**src/rtl/exec_control_if.sv**
```systemverilog
`default_nettype none
// ============================================================
// Module   : exec_control_if
// Desc     : instruction-memory link: instruction in, PC advance/load out
// Revision : 1.0
// ============================================================
interface exec_control_if #(
  parameter int INSTR_W = 10,
  parameter int BA_W    = 4
) ();
  logic [INSTR_W-1:0] instruction;
  logic               done;
  logic               branch;
  logic [BA_W-1:0]    branchaddress;

  modport master (input instruction, output done, branch, branchaddress);
  modport slave  (output instruction, input done, branch, branchaddress);
endinterface
`default_nettype wire

```
**src/rtl/exec_control.sv**
```systemverilog
`default_nettype none
// ============================================================
// Module   : exec_control
// Desc     : execute stage + control FSM; EXEC_BRZ_EN enables BRZ (op 1001)
// Revision : 1.0
// ============================================================
module exec_control #(
  parameter int OP_SIZE  = 4,
  parameter int ARG_SIZE = 3,
  parameter int ARG_NUM  = 2,
  parameter int DATA_W   = 8
) (
  input  wire                 clk,
  input  wire                 rst,
  input  wire                 run,
  input  wire  [DATA_W-1:0]   din,
  input  wire  [ARG_SIZE-1:0] dbg_sel,
  exec_control_if.master      imem,
  output logic                busy,
  output logic                zero,
  output logic [DATA_W-1:0]   dbg_data
);
  localparam int INSTR_W  = OP_SIZE + ARG_NUM * ARG_SIZE;
  localparam int BA_W     = 4;
  localparam int NUM_REGS = 6;

  localparam logic [2:0] S_IDLE   = 3'd0;
  localparam logic [2:0] S_DECODE = 3'd1;
  localparam logic [2:0] S_EXEC   = 3'd2;
  localparam logic [2:0] S_ALU    = 3'd3;
  localparam logic [2:0] S_RETIRE = 3'd4;

  localparam logic [OP_SIZE-1:0] OP_LOAD = OP_SIZE'(0);
  localparam logic [OP_SIZE-1:0] OP_MOVE = OP_SIZE'(1);
  localparam logic [OP_SIZE-1:0] OP_ADD  = OP_SIZE'(2);
  localparam logic [OP_SIZE-1:0] OP_XOR  = OP_SIZE'(3);
  localparam logic [OP_SIZE-1:0] OP_BR   = OP_SIZE'(8);
`ifdef EXEC_BRZ_EN
  localparam logic [OP_SIZE-1:0] OP_BRZ  = OP_SIZE'(9);
`endif

  logic [2:0]          state_q, state_d;
  logic [INSTR_W-1:0]  ir_q, ir_d;
  logic [DATA_W-1:0]   t_q, t_d;
  logic                zero_q, zero_d;
  logic [DATA_W-1:0]   regs_q [1:NUM_REGS];
  logic [DATA_W-1:0]   regs_d [1:NUM_REGS];

  logic [OP_SIZE-1:0]  op;
  logic [ARG_SIZE-1:0] rx, ry;
  logic                take_branch;
  logic                wr_en;
  logic [DATA_W-1:0]   wr_data;
  logic [DATA_W-1:0]   alu_res;

  assign op = ir_q[INSTR_W-1 -: OP_SIZE];
  assign rx = ir_q[ARG_SIZE +: ARG_SIZE];
  assign ry = ir_q[0 +: ARG_SIZE];

  // Index 0 (NA) and 7 (PC) have no storage and read as zero.
  function automatic logic [DATA_W-1:0] read_reg(input logic [ARG_SIZE-1:0] idx);
    read_reg = '0;
    for (int i = 1; i <= NUM_REGS; i++) begin
      if (idx == ARG_SIZE'(i)) read_reg = regs_q[i];
    end
  endfunction

  always_ff @(posedge clk or posedge rst) begin
    if (rst) state_q <= S_IDLE;
    else     state_q <= state_d;
  end

  always_ff @(posedge clk or posedge rst) begin
    if (rst) begin
      ir_q   <= '0;
      t_q    <= '0;
      zero_q <= 1'b0;
      for (int i = 1; i <= NUM_REGS; i++) regs_q[i] <= '0;
    end else begin
      ir_q   <= ir_d;
      t_q    <= t_d;
      zero_q <= zero_d;
      for (int i = 1; i <= NUM_REGS; i++) regs_q[i] <= regs_d[i];
    end
  end

  always_comb begin
    take_branch = 1'b0;
    if (state_q == S_EXEC) begin
      if (op == OP_BR) take_branch = 1'b1;
`ifdef EXEC_BRZ_EN
      else if (op == OP_BRZ && zero_q) take_branch = 1'b1;
`endif
    end
  end

  always_comb begin
    state_d = state_q;
    case (state_q)
      S_IDLE:   state_d = run ? S_DECODE : S_IDLE;
      S_DECODE: state_d = S_EXEC;
      S_EXEC: begin
        if (take_branch)                      state_d = run ? S_DECODE : S_IDLE;
        else if (op == OP_ADD || op == OP_XOR) state_d = S_ALU;
        else                                  state_d = S_RETIRE;
      end
      S_ALU:    state_d = S_RETIRE;
      S_RETIRE: state_d = run ? S_DECODE : S_IDLE;
      default:  state_d = S_IDLE;
    endcase
  end

  always_comb begin
    ir_d    = ir_q;
    t_d     = t_q;
    zero_d  = zero_q;
    regs_d  = regs_q;
    wr_en   = 1'b0;
    wr_data = '0;
    alu_res = (op == OP_ADD) ? (t_q + read_reg(ry)) : (t_q ^ read_reg(ry));
    case (state_q)
      S_DECODE: ir_d = imem.instruction;
      S_EXEC: begin
        case (op)
          OP_LOAD: begin wr_en = 1'b1; wr_data = din;          end
          OP_MOVE: begin wr_en = 1'b1; wr_data = read_reg(ry); end
          OP_ADD, OP_XOR: t_d = read_reg(rx);
          default: ;
        endcase
      end
      S_ALU: begin
        wr_en   = 1'b1;
        wr_data = alu_res;
        zero_d  = (alu_res == '0);
      end
      default: ;
    endcase
    for (int i = 1; i <= NUM_REGS; i++) begin
      if (wr_en && rx == ARG_SIZE'(i)) regs_d[i] = wr_data;
    end
  end

  always_comb begin
    busy               = (state_q != S_IDLE);
    imem.done          = (state_q == S_RETIRE);
    imem.branch        = take_branch;
    imem.branchaddress = take_branch ? ir_q[BA_W-1:0] : '0;
    zero               = zero_q;
    dbg_data           = read_reg(dbg_sel);
  end
endmodule
`default_nettype wire

```
**src/flat_wrapper.sv**
```systemverilog
// flat-port wrapper written by rule: the top's interface ports become plain ports
module exec_control_flat 
#(
  parameter int OP_SIZE  = 4,
  parameter int ARG_SIZE = 3,
  parameter int ARG_NUM  = 2,
  parameter int DATA_W   = 8
)
  (clk, rst, run, din, dbg_sel, busy, zero, dbg_data, imem_instruction, imem_done, imem_branch, imem_branchaddress);
  exec_control_if imem_i ();
  input  wire clk;
  input  wire rst;
  input  wire run;
  input  wire  [DATA_W-1:0] din;
  input  wire  [ARG_SIZE-1:0] dbg_sel;
  output logic busy;
  output logic zero;
  output logic [DATA_W-1:0] dbg_data;
  input wire logic [$bits(imem_i.instruction)-1:0] imem_instruction;
  output wire logic [$bits(imem_i.done)-1:0] imem_done;
  output wire logic [$bits(imem_i.branch)-1:0] imem_branch;
  output wire logic [$bits(imem_i.branchaddress)-1:0] imem_branchaddress;
  assign imem_i.instruction = imem_instruction;
  assign imem_done = imem_i.done;
  assign imem_branch = imem_i.branch;
  assign imem_branchaddress = imem_i.branchaddress;
  exec_control #(.OP_SIZE(OP_SIZE), .ARG_SIZE(ARG_SIZE), .ARG_NUM(ARG_NUM), .DATA_W(DATA_W)) u_core (.clk(clk), .rst(rst), .run(run), .din(din), .dbg_sel(dbg_sel), .imem(imem_i), .busy(busy), .zero(zero), .dbg_data(dbg_data));
endmodule
```
**config.mk**
```make
export PLATFORM = asap7
export DESIGN_NAME = exec_control_flat
export DESIGN_NICKNAME = d
export VERILOG_FILES = /design/src/rtl/exec_control_if.sv /design/src/rtl/exec_control.sv /design/src/flat_wrapper.sv
export SDC_FILE = /design/constraint.sdc
export NUM_CORES = 1
export LEC_CHECK = 0
export BUFFER_PORTS_ARGS = -buffer_cell BUFx2_ASAP7_75t_R
export CAP_MARGIN = 20
export CORE_ASPECT_RATIO = 0.5
export CORE_MARGIN = 1
export CORE_UTILIZATION = 60
export CORNER = BC
export DETAILED_ROUTE_END_ITERATION = 8
export GPL_TIMING_DRIVEN = 1
export PLACE_DENSITY = 0.81
export SYNTH_ARGS = -nofsm -noshare
export SYNTH_HDL_FRONTEND = slang
export SYNTH_SLANG_ARGS = --single-unit
```
**constraint.sdc**
```tcl
# times in ps, capacitances in fF
create_clock -name clk -period 480 [get_ports clk]
set_input_delay 96 -clock clk [delete_from_list [all_inputs] [get_ports clk]]
set_output_delay 96 -clock clk [all_outputs]
set_load 10 [all_outputs]
```
==> results of run 1 <==
## layer usage
metal	GRT usage	share of wire
M4	0.0567	0.19
M2	0.319	0.37
M6	0	0
M3	0.213	0.43
M7	0	0
M5	0.0211	0.018
## cell usage in the layout (no fill, tap or decap), types with 2 or more instances in the layout
master	synthesis	final
AO21x1	39	39
XOR2x2	5	5
OA31x2	2	2
AO22x1	4	4
NOR3x1	3	3
AND4x1	5	5
INVx5	2	3
AND2x2	38	38
OA211x2	24	24
INVx3	1	3
MAJx2	4	4
NOR2x1	17	17
INVx1	47	46
XNOR2x1	2	2
OA222x2	5	5
OA21x2	43	43
BUFx4	0	9
XNOR2x2	10	10
AOI221x1	2	2
AND3x1	25	25
OAI22x1	12	12
OR2x2	18	18
BUFx2	22	40
AOI22x1	3	3
AO32x1	5	5
OA22x2	9	9
TIEHIx1	1	70
OR4x1	7	7
AOI21x1	25	25
OR3x1	40	40
OAI21x1	11	11
NAND2x1	55	55
DFFASRHQNx1	70	70
## worst max path at each step
stage	end	cells past startpoint	slack (ps)
floorplan	dbg_data[3]	5	157
global placement	dbg_data[2]	7	93
detailed placement	dbg_data[2]	7	92
CTS	dbg_data[2]	7	91
global route	dbg_data[2]	7	81
finish	dbg_data[2]	7	89
## metrics by stage
| step | hold slack [ps] | cell area, um2 | power [mW] | setup WS [ps] | std cells |
|---|---|---|---|---|---|
| finish | 41.4 | 82.7 | 1.65 | 89.2 | 726 |
| CTS | 41.3 | 82.7 | 1.63 | 91.1 | 726 |
| global placement | 40.6 | 81.0 | 1.47 | 92.9 | 710 |
| floorplan | 39.5 | 79.5 | 1.41 | 157 | 645 |
| global route | 42.1 | 82.7 | 1.69 | 81.4 | 726 |
| detailed placement | 41.2 | 81.0 | 1.48 | 91.8 | 710 |
## registers in the layout, summed over array words and instances, names as in the netlist
signal / flops
u_core.zero: 1
u_core.regs_q: 48
u_core.ir_q: 10
u_core.state_q: 3
u_core.t_q: 8
## critical path: stages
cell	delay, ps
BUFx2	23
INVx1	51
NAND2x1	41
OAI22x1	13
AO32x1	24
AO21x1	17
BUFx2	26
## final cells by class
class | count | area share
Multi-Input combinational cell | 422 | 0.537
Sequential cell | 70 | 0.321
Tie cell | 70 | 0.0370
Timing Repair Buffer | 40 | 0.0354
Inverter | 50 | 0.0284
Tap cell | 58 | 0.0205
Clock buffer | 12 | 0.0169
Clock inverter | 4 | 0.00406
## cell families (layout without fill, tap and decap cells)
kind of cell | after synthesis | after routing | synth area share
buffers and inverters | 83 | 106 | 0.0717
other | 1 | 70 | 0.000572
adders and majority gates | 4 | 4 | 0.00686
xor gates and xnor gates | 17 | 17 | 0.0360
and+or+nand+nor | 211 | 211 | 0.248
AOI/OAI and AO/OA | 190 | 190 | 0.289
DFF | 70 | 70 | 0.347
## report_power, final
part           leakage, nW  switching [mW]  internal [mW]
Clock                 1.35          0.0849         0.0757
Combinational         36.5           0.489          0.482
Sequential            8.07           0.167          0.349
==> flow_metrics.tcl, run 1 <==
set metrics [dict create \
    status "finished clean" \
    wl_m2_um 664 \
    hp-class "reg2reg" \
    wl_per_cell_um 2.51 \
    irDropWorstVdd_mv 8.41 \
    synth.avg_cell_area_um2 0.133 \
    reg2reg_to "u_core.regs_q[23]$_DFFE_PP0P_" \
    num_io_pins 40 \
    crit_arrival_ps 295 \
    htree_levels 3 \
    synth.most_common_cell "DFFASRHQNx1" \
    routed_via_density 8.31 \
    fin_worst_skew_ps 3.98 \
    yosys.area.top_type_share 0.347 \
    die_x_um 18.0 \
    yosys-top-cells-area "DFFASRHQNx1, NAND2x1, OA21x2" \
    synthTopCellsByCount "DFFASRHQNx1, NAND2x1, INVx1" \
    end_kind "output pin" \
    initial_core_util 0.613 \
    reg2reg_slack_ps 115 \
    cts_tree "built" \
    grt_start_max_net_pins 71 \
    grt_pass1_wl_mm 2.76 \
    grt_usage 0.124 \
    worstMarginPinSlew_ps 267 \
    cts_hold_buffers 0 \
    ys.flop_type "DFFASRHQNx1" \
    place_hpwl_mm 1.37 \
    final_max_slew_viol_count 0 \
    area.sequential_um2 26.5 \
    yosys_register_bits 70 \
    ant_nets 0 \
    power_density_nw_per_um2 19900 \
    yosysWarnings 1 \
    start_kind "input pin" \
    initialDrtViolationCount 207 \
    min_path_cells 1 \
    setup_tns_ps 0 \
    area_growth_syn_to_layout_pct 8.16 \
    route.m4.wl_um 339 \
    fin_nets 687 \
    port_buffers 39 \
    grt_pass1_vias 5122 \
    antenna_cells 0 \
    hold_end "u_core.t_q[7]$_DFFE_PP0P_" \
    wl_m3_um 780 \
    place_congestion 0.616 \
    relSlewSlack 0.166 \
    first_pass_iters 5 \
    multiInputGateArea_um2 44.4 \
    setup_viol 0 \
    root_buffer "BUFx4" \
    die_h_um 9.98 \
    cts.sinks 70 \
    syn-cell-area_um2 76.5 \
    cts_setup_buffers 0 \
    cts_made_buffers 9 \
    timing_worst_setup_path_type "in2out" \
    num-fill-cells 664 \
    yosysTopAreaCell "DFFASRHQNx1" \
    fmax_mhz 2560 \
    dieArea_um2 179 \
    ys_seq_area_frac 0.347 \
    vias 6033 \
    hold_start "u_core.t_q[7]$_DFFE_PP0P_" \
    r2r_cells 10 \
    utilization 0.663 \
    grt_overflow 0 \
    syn_inst 576 \
    drt_wl_total_mm 1.82 \
    r2r_start "u_core.ir_q[1]$_DFFE_PP0P_" \
    drive_above_1_share 0.337 \
    rsz0062_at_grt "no" \
    clkLatencyLatePin_ps 48 \
    hold_viol_final 0 \
    ys_async_sr_fraction 1.00 \
    path_clk_slew_ps 16 \
    worstSetupStartpoint "dbg_sel[1]" \
    post-route-min-period_ps 391 \
    p_leak_nw 45.9 \
    yosysUniqueCellTypes 45 \
    drc_errors 0 \
    rows 29 \
    cts_buffer_depth 2 \
    drv_cap 0 \
    final.period_utilization 0.814 \
    required_ps 384 \
    coreArea_um2 125 \
    cp_max_fo 19 \
    cts-resized-gates 0 \
]
No activity file was read; power rests on OpenSTA's default activity.
==> run 2: changes to the inputs <==
- ABC_AREA: unset -> 1
- CORE_UTILIZATION: 60 -> 56
- PLACE_DENSITY: 0.81 -> 0.79
- clock period: 480 -> 340 ps (I/O delays scaled with it)
==> run 2 against run 1 <==
Sequential cell count did not move. Routed wire length rose by 8.1%. Combinational power rose by 59%. Critical path depth fell by 1. Global-route usage fell by 0.27 points. Sequential power rose by 20%. Die area rose by 13%. Clock skew rose by 0.10 ps. Count of clock-buffer cells in the layout fell by 2. Sequential share of layout area fell by 2.9 points. Utilization fell by 2.9 points. Critical path type is now reg2out. Largest power group unchanged.
==> flow_metrics.tcl, run 2 <==
set metrics [dict create \
    r2r_cells 12 \
    timing_worst_setup_path_type "reg2out" \
    crit_path_end "imem_branchaddress[0]" \
    reg2reg_slack_ps 15 \
    vias 6244 \
    crit_family "simple AND/OR/NAND/NOR gates" \
    fmax_mhz 3070 \
    largest_reg_flops 48 \
    setup_viol 0 \
    final.period_utilization 0.957 \
    hold_viol_final 0 \
    die_h_um 10.6 \
    cts.sinks 70 \
    grt_pass1_vias 5529 \
    synth.most_common_cell "NAND2x1" \
    coreArea_um2 143 \
    path_clk_slew_ps 19 \
    final_max_slew_viol_count 0 \
    cp_max_fo 9 \
    cts_made_buffers 9 \
    initial_core_util 0.577 \
    grt_start_max_net_pins 71 \
    regMostFlops "u_core.regs_q" \
    hp-class "in2reg" \
    num_io_pins 40 \
    root_buffer "BUFx4" \
    drt_wl_total_mm 1.97 \
    grt_overflow 0 \
    end_kind "output pin" \
    ys_async_sr_fraction 1.00 \
    irDropWorstVdd_mv 7.40 \
    area_growth_syn_to_layout_pct 9.85 \
    relSlewSlack 0.566 \
    worstMarginPinSlew_ps 139 \
    power_density_nw_per_um2 26400 \
    cts-resized-gates 0 \
    worst_path_max_delay_cell "DFFASRHQNx1" \
    syn-cell-area_um2 82.6 \
    rsz0062_at_grt "no" \
    cpMostUsedCell "INVx1" \
    start_kind "flop" \
    critical_path_depth 6 \
    cts_buffer_depth 2 \
    ant_nets 0 \
    max_stage_delay_ps 48 \
    yosys.area.top_type_share 0.321 \
    status "finished clean" \
    routed_via_density 7.80 \
    die_x_um 19.2 \
    drive_above_1_share 0.225 \
    drc_errors 0 \
    yosysWarnings 1 \
    grt_pass1_wl_mm 3.02 \
    synthTopCellsByCount "NAND2x1, INVx1, DFFASRHQNx1" \
    crit_arrival_ps 257 \
    dieArea_um2 203 \
    post-route-min-period_ps 325 \
    final_cell_mix "NAND2x1, INVx1, DFFASRHQNx1, TIEHIx1, NOR2x1" \
    antenna_cells 0 \
    p_leak_nw 49.3 \
    ys.flop_type "DFFASRHQNx1" \
    yosys-top-cells-area "DFFASRHQNx1, NAND2x1, NOR2x1" \
    initialDrtViolationCount 187 \
    wl_per_cell_um 2.45 \
    reg_top3 "u_core.regs_q x48, u_core.ir_q x10, u_core.t_q x8" \
    fin_worst_skew_ps 4.08 \
    mostFrequentLayoutCell "NAND2x1" \
    r2r_start "u_core.ir_q[0]$_DFFE_PP0P_" \
    crit_path_cell_trace "INVx1 > AND3x1 > INVx1 > NOR2x1 > AND2x2 > BUFx2" \
    required_ps 272 \
    ys_seq_area_frac 0.321 \
    worstSetupStartpoint "u_core.state_q[1]$_DFF_PP0_" \
    fin_nets 758 \
    cts_hold_buffers 0 \
    yosysUniqueCellTypes 37 \
    reg2reg_to "u_core.regs_q[35]$_DFFE_PP0P_" \
    drv_cap 0 \
    cts_setup_buffers 0 \
    yosys_register_bits 70 \
    syn_inst 630 \
    htree_levels 3 \
    grt_usage 0.121 \
    place_congestion 0.623 \
    clkLatencyLatePin_ps 50 \
    port_buffers 39 \
    power_mw 2.39 \
    setup_tns_ps 0 \
    yosysTopAreaCell "DFFASRHQNx1" \
    first_pass_iters 4 \
    place_hpwl_mm 1.52 \
    synth.avg_cell_area_um2 0.131 \
    cts_tree "built" \
    rows 31 \
    worst-path-buf-inv 3 \
]
run 2: changes by cell type after synthesis, moves of 12 or more:
cell,change
NAND2x1,+40
NOR3x1,+12
OA211x2,-24
AOI21x1,+12
NAND3x1,+28
OR3x1,-38
NOR2x1,+43
INVx1,+32
OR2x2,-18
OAI22x1,-12
AO221x1,+26
run 2: kinds of logic after synthesis:
group | after synthesis | synth area share
XOR/XNOR | 7 | 0.0141
flip-flops | 70 | 0.321
AND/OR/NAND/NOR | 278 | 0.351
buffers and inverters | 105 | 0.0741
AO/OA/AOI/OAI | 169 | 0.239
other | 1 | 0.000529
run 2: per-stage QoR:
| stage | worst slack (ps) | util | area (um2) | hold slack (ps) | cells |
|---|---|---|---|---|---|
| 5_1_grt | 3.44 | 0.634 | 90.8 | 28.6 | 801 |
| 3_3_place_gp | 28.4 | 0.620 | 88.9 | 51.8 | 785 |
| 3_5_place_dp | 25.5 | 0.620 | 88.9 | 52.3 | 785 |
| 2_1_floorplan | 54.8 | - | 85.7 | 48.8 | 699 |
| 6_report | 14.5 | 0.634 | 90.8 | 30.7 | 801 |
| 4_1_cts | 14.0 | 0.634 | 90.8 | 30.0 | 801 |
run 2: power by group:
group / total, mW / switching [mW] / internal (mW)
registers: 0.621 / 0.109 / 0.512
clock network: 0.225 / 0.135 / 0.0908
logic: 1.55 / 1.00 / 0.542
run 2: cell type report:
class,instances,area [um2]
Fill cell,771,52.5
Multi-Input combinational cell,454,49.9
Sequential cell,70,26.5
Inverter,85,4.05
Timing Repair Buffer,44,3.46
Tie cell,70,3.06
Tap cell,62,1.81
Clock buffer,10,1.09
Clock inverter,6,0.831
run 2: worst min-delay path by stage:
stage | from | endpoint | slack [ps] | depth (start not counted)
2_1_floorplan | u_core.regs_q[15]$_DFFE_PP0P_ | u_core.regs_q[15]$_DFFE_PP0P_ | 49 | 3
3_3_place_gp | u_core.zero$_DFFE_PP0P_ | u_core.zero$_DFFE_PP0P_ | 52 | 3
3_5_place_dp | u_core.zero$_DFFE_PP0P_ | u_core.zero$_DFFE_PP0P_ | 52 | 3
4_1_cts | run | u_core.state_q[0]$_DFF_PP0_ | 30 | 2
5_1_grt | run | u_core.state_q[0]$_DFF_PP0_ | 29 | 2
6_report | run | u_core.state_q[0]$_DFF_PP0_ | 31 | 2
run 2: worst reg2reg max path, stage by stage (launching register included):
cell	delay, ps
DFFASRHQNx1	41
BUFx3	24
INVx5	21
NAND2x2	18
NOR2x1	24
AOI21x1	27
NAND3x2	32
OAI21x1	19
AOI21x1	16
XOR2x2	30
AOI22x1	23
NAND2x1	20
OA21x2	18
run 2: routing by layer:
layer,up-vias,track usage,routed length [um]
M6,0,0,0
M3,574,0.221,859
M7,-,0,0
M5,2,0.0155,40
M1,2243,-,-
M4,52,0.0481,362
M2,3373,0.308,703
==> run 3: changes to the inputs <==
- CORE_UTILIZATION: 56 -> 57
- CTS_BUF_LIST: unset -> BUFx4_ASAP7_75t_R BUFx8_ASAP7_75t_R
- PLACE_DENSITY: 0.79 -> 0.8
==> run 3 against run 2 <==
Global-route usage fell by 0.32 points. Setup slack improved by 1.7 ps. Die area fell by 1.5%.
==> flow_metrics.tcl, run 3 (synthesis results as in run 2) <==
set metrics [dict create \
    drv_cap 0 \
    vias 6238 \
    rows 31 \
    cts_tree "built" \
    fmax_mhz 3090 \
    required_ps 272 \
    initialDrtViolationCount 171 \
    cpMostUsedCell "INVx1" \
    place_hpwl_mm 1.52 \
    cts_buffer_depth 2 \
    hold_ws_ps 30.2 \
    irDropWorstVdd_mv 5.81 \
    max_stage_delay_ps 47 \
    timing_worst_setup_path_type "reg2out" \
    fin_nets 758 \
    path_clk_slew_ps 19 \
    clkLatencyLatePin_ps 48 \
    power_density_nw_per_um2 26300 \
    grt_pass1_wl_mm 2.91 \
    status "finished clean" \
    reg_top3 "u_core.regs_q x48, u_core.ir_q x10, u_core.t_q x8" \
    cp_max_fo 9 \
    worst_path_max_delay_cell "DFFASRHQNx1" \
    drt_wl_total_mm 1.91 \
    area_growth_syn_to_layout_pct 9.67 \
    grt_start_max_net_pins 45 \
    worstMarginPinSlew_ps 143 \
    final.period_utilization 0.952 \
    setup_viol 0 \
    coreArea_um2 142 \
    crit_path_cell_trace "INVx1 > AND3x1 > INVx1 > NOR2x1 > AND2x2 > BUFx2" \
    initial_core_util 0.582 \
    final_cell_mix "NAND2x1, INVx1, DFFASRHQNx1, TIEHIx1, NOR2x1" \
    rsz0062_at_grt "no" \
    num_io_pins 40 \
    largest_reg_flops 48 \
    ant_nets 0 \
    cts_setup_buffers 0 \
    power_mw 2.38 \
    grt_pass1_vias 5328 \
    antenna_cells 0 \
    dieArea_um2 200 \
    cts_hold_buffers 0 \
    root_buffer "BUFx4" \
    hold_viol_final 0 \
    post-route-min-period_ps 324 \
    port_buffers 39 \
    die_x_um 19.0 \
    p_leak_nw 49.1 \
    routed_via_density 7.79 \
    grt_overflow 0 \
    drc_errors 0 \
    end_kind "output pin" \
    first_pass_iters 4 \
    htree_levels 3 \
    placed_area_um2 88.9 \
    hp-class "in2reg" \
    num-fill-cells 705 \
    wl_per_cell_um 2.38 \
    start_kind "flop" \
    fin_worst_skew_ps 3.82 \
    cts.sinks 70 \
    crit_arrival_ps 256 \
    setup_tns_ps 0 \
    relSlewSlack 0.552 \
    place_congestion 0.641 \
    grt_usage 0.118 \
    drive_above_1_share 0.225 \
    die_h_um 10.5 \
    mostFrequentLayoutCell "NAND2x1" \
    final_max_slew_viol_count 0 \
    cts-resized-gates 0 \
    final_area_um2 90.6 \
    regMostFlops "u_core.regs_q" \
    cts_made_buffers 9 \
]
-- run 3: area by class of cell --
type                            count  area [um2]  area share
Inverter                           85        4.05      0.0447
Timing Repair Buffer               44        3.46      0.0381
Clock buffer                       10        1.02      0.0113
Sequential cell                    70        26.5       0.293
Multi-Input combinational cell    454        49.9       0.551
Tap cell                           62        1.81      0.0199
Clock inverter                      6       0.758     0.00837
Tie cell                           70        3.06      0.0338
-- run 3: worst max-delay path, delay by kind of cell (launching register included) --
family,cells,cell delay (ps)
buffers and inverters,3,67
DFF,1,47
and+or+nand+nor,3,90
-- run 3: report_power, final --
part | switching (mW) | internal [mW]
clock network | 0.129 | 0.0826
registers | 0.111 | 0.512
logic | 1.00 | 0.543
total | 1.24 | 1.14
-- run 3: per-stage QoR --
stage           util  std cells  worst slack [ps]
2_1_floorplan      -        699              54.8
3_3_place_gp   0.626        785              34.1
3_5_place_dp   0.626        785              29.5
4_1_cts        0.639        801              16.6
5_1_grt        0.639        801              7.24
6_report       0.639        801              16.3
-- run 3: final timing paths --
check	from	end	slack [ps]	cells after the start
max	u_core.state_q[1]$_DFF_PP0_	imem_branchaddress[0]	16	6
min	run	u_core.state_q[0]$_DFF_PP0_	30	2
max reg2reg	u_core.ir_q[1]$_DFFE_PP0P_	u_core.regs_q[19]$_DFFE_PP0P_	22	13
min reg2reg	u_core.zero$_DFFE_PP0P_	u_core.zero$_DFFE_PP0P_	50	3
max in group asynchronous	rst	u_core.state_q[2]$_DFF_PP0_	222	3
min in group asynchronous	rst	u_core.regs_q[20]$_DFFE_PP0P_	49	2
-- run 3: metal layers --
| metal | wire, um | up-vias | GRT usage |
|---|---|---|---|
| M7 | 0 | - | 0 |
| M6 | 0 | 0 | 0 |
| M5 | 36 | 0 | 0.0199 |
| M4 | 347 | 45 | 0.0369 |
| M3 | 830 | 602 | 0.211 |
| M2 | 692 | 3347 | 0.310 |
| M1 | - | 2244 | - |
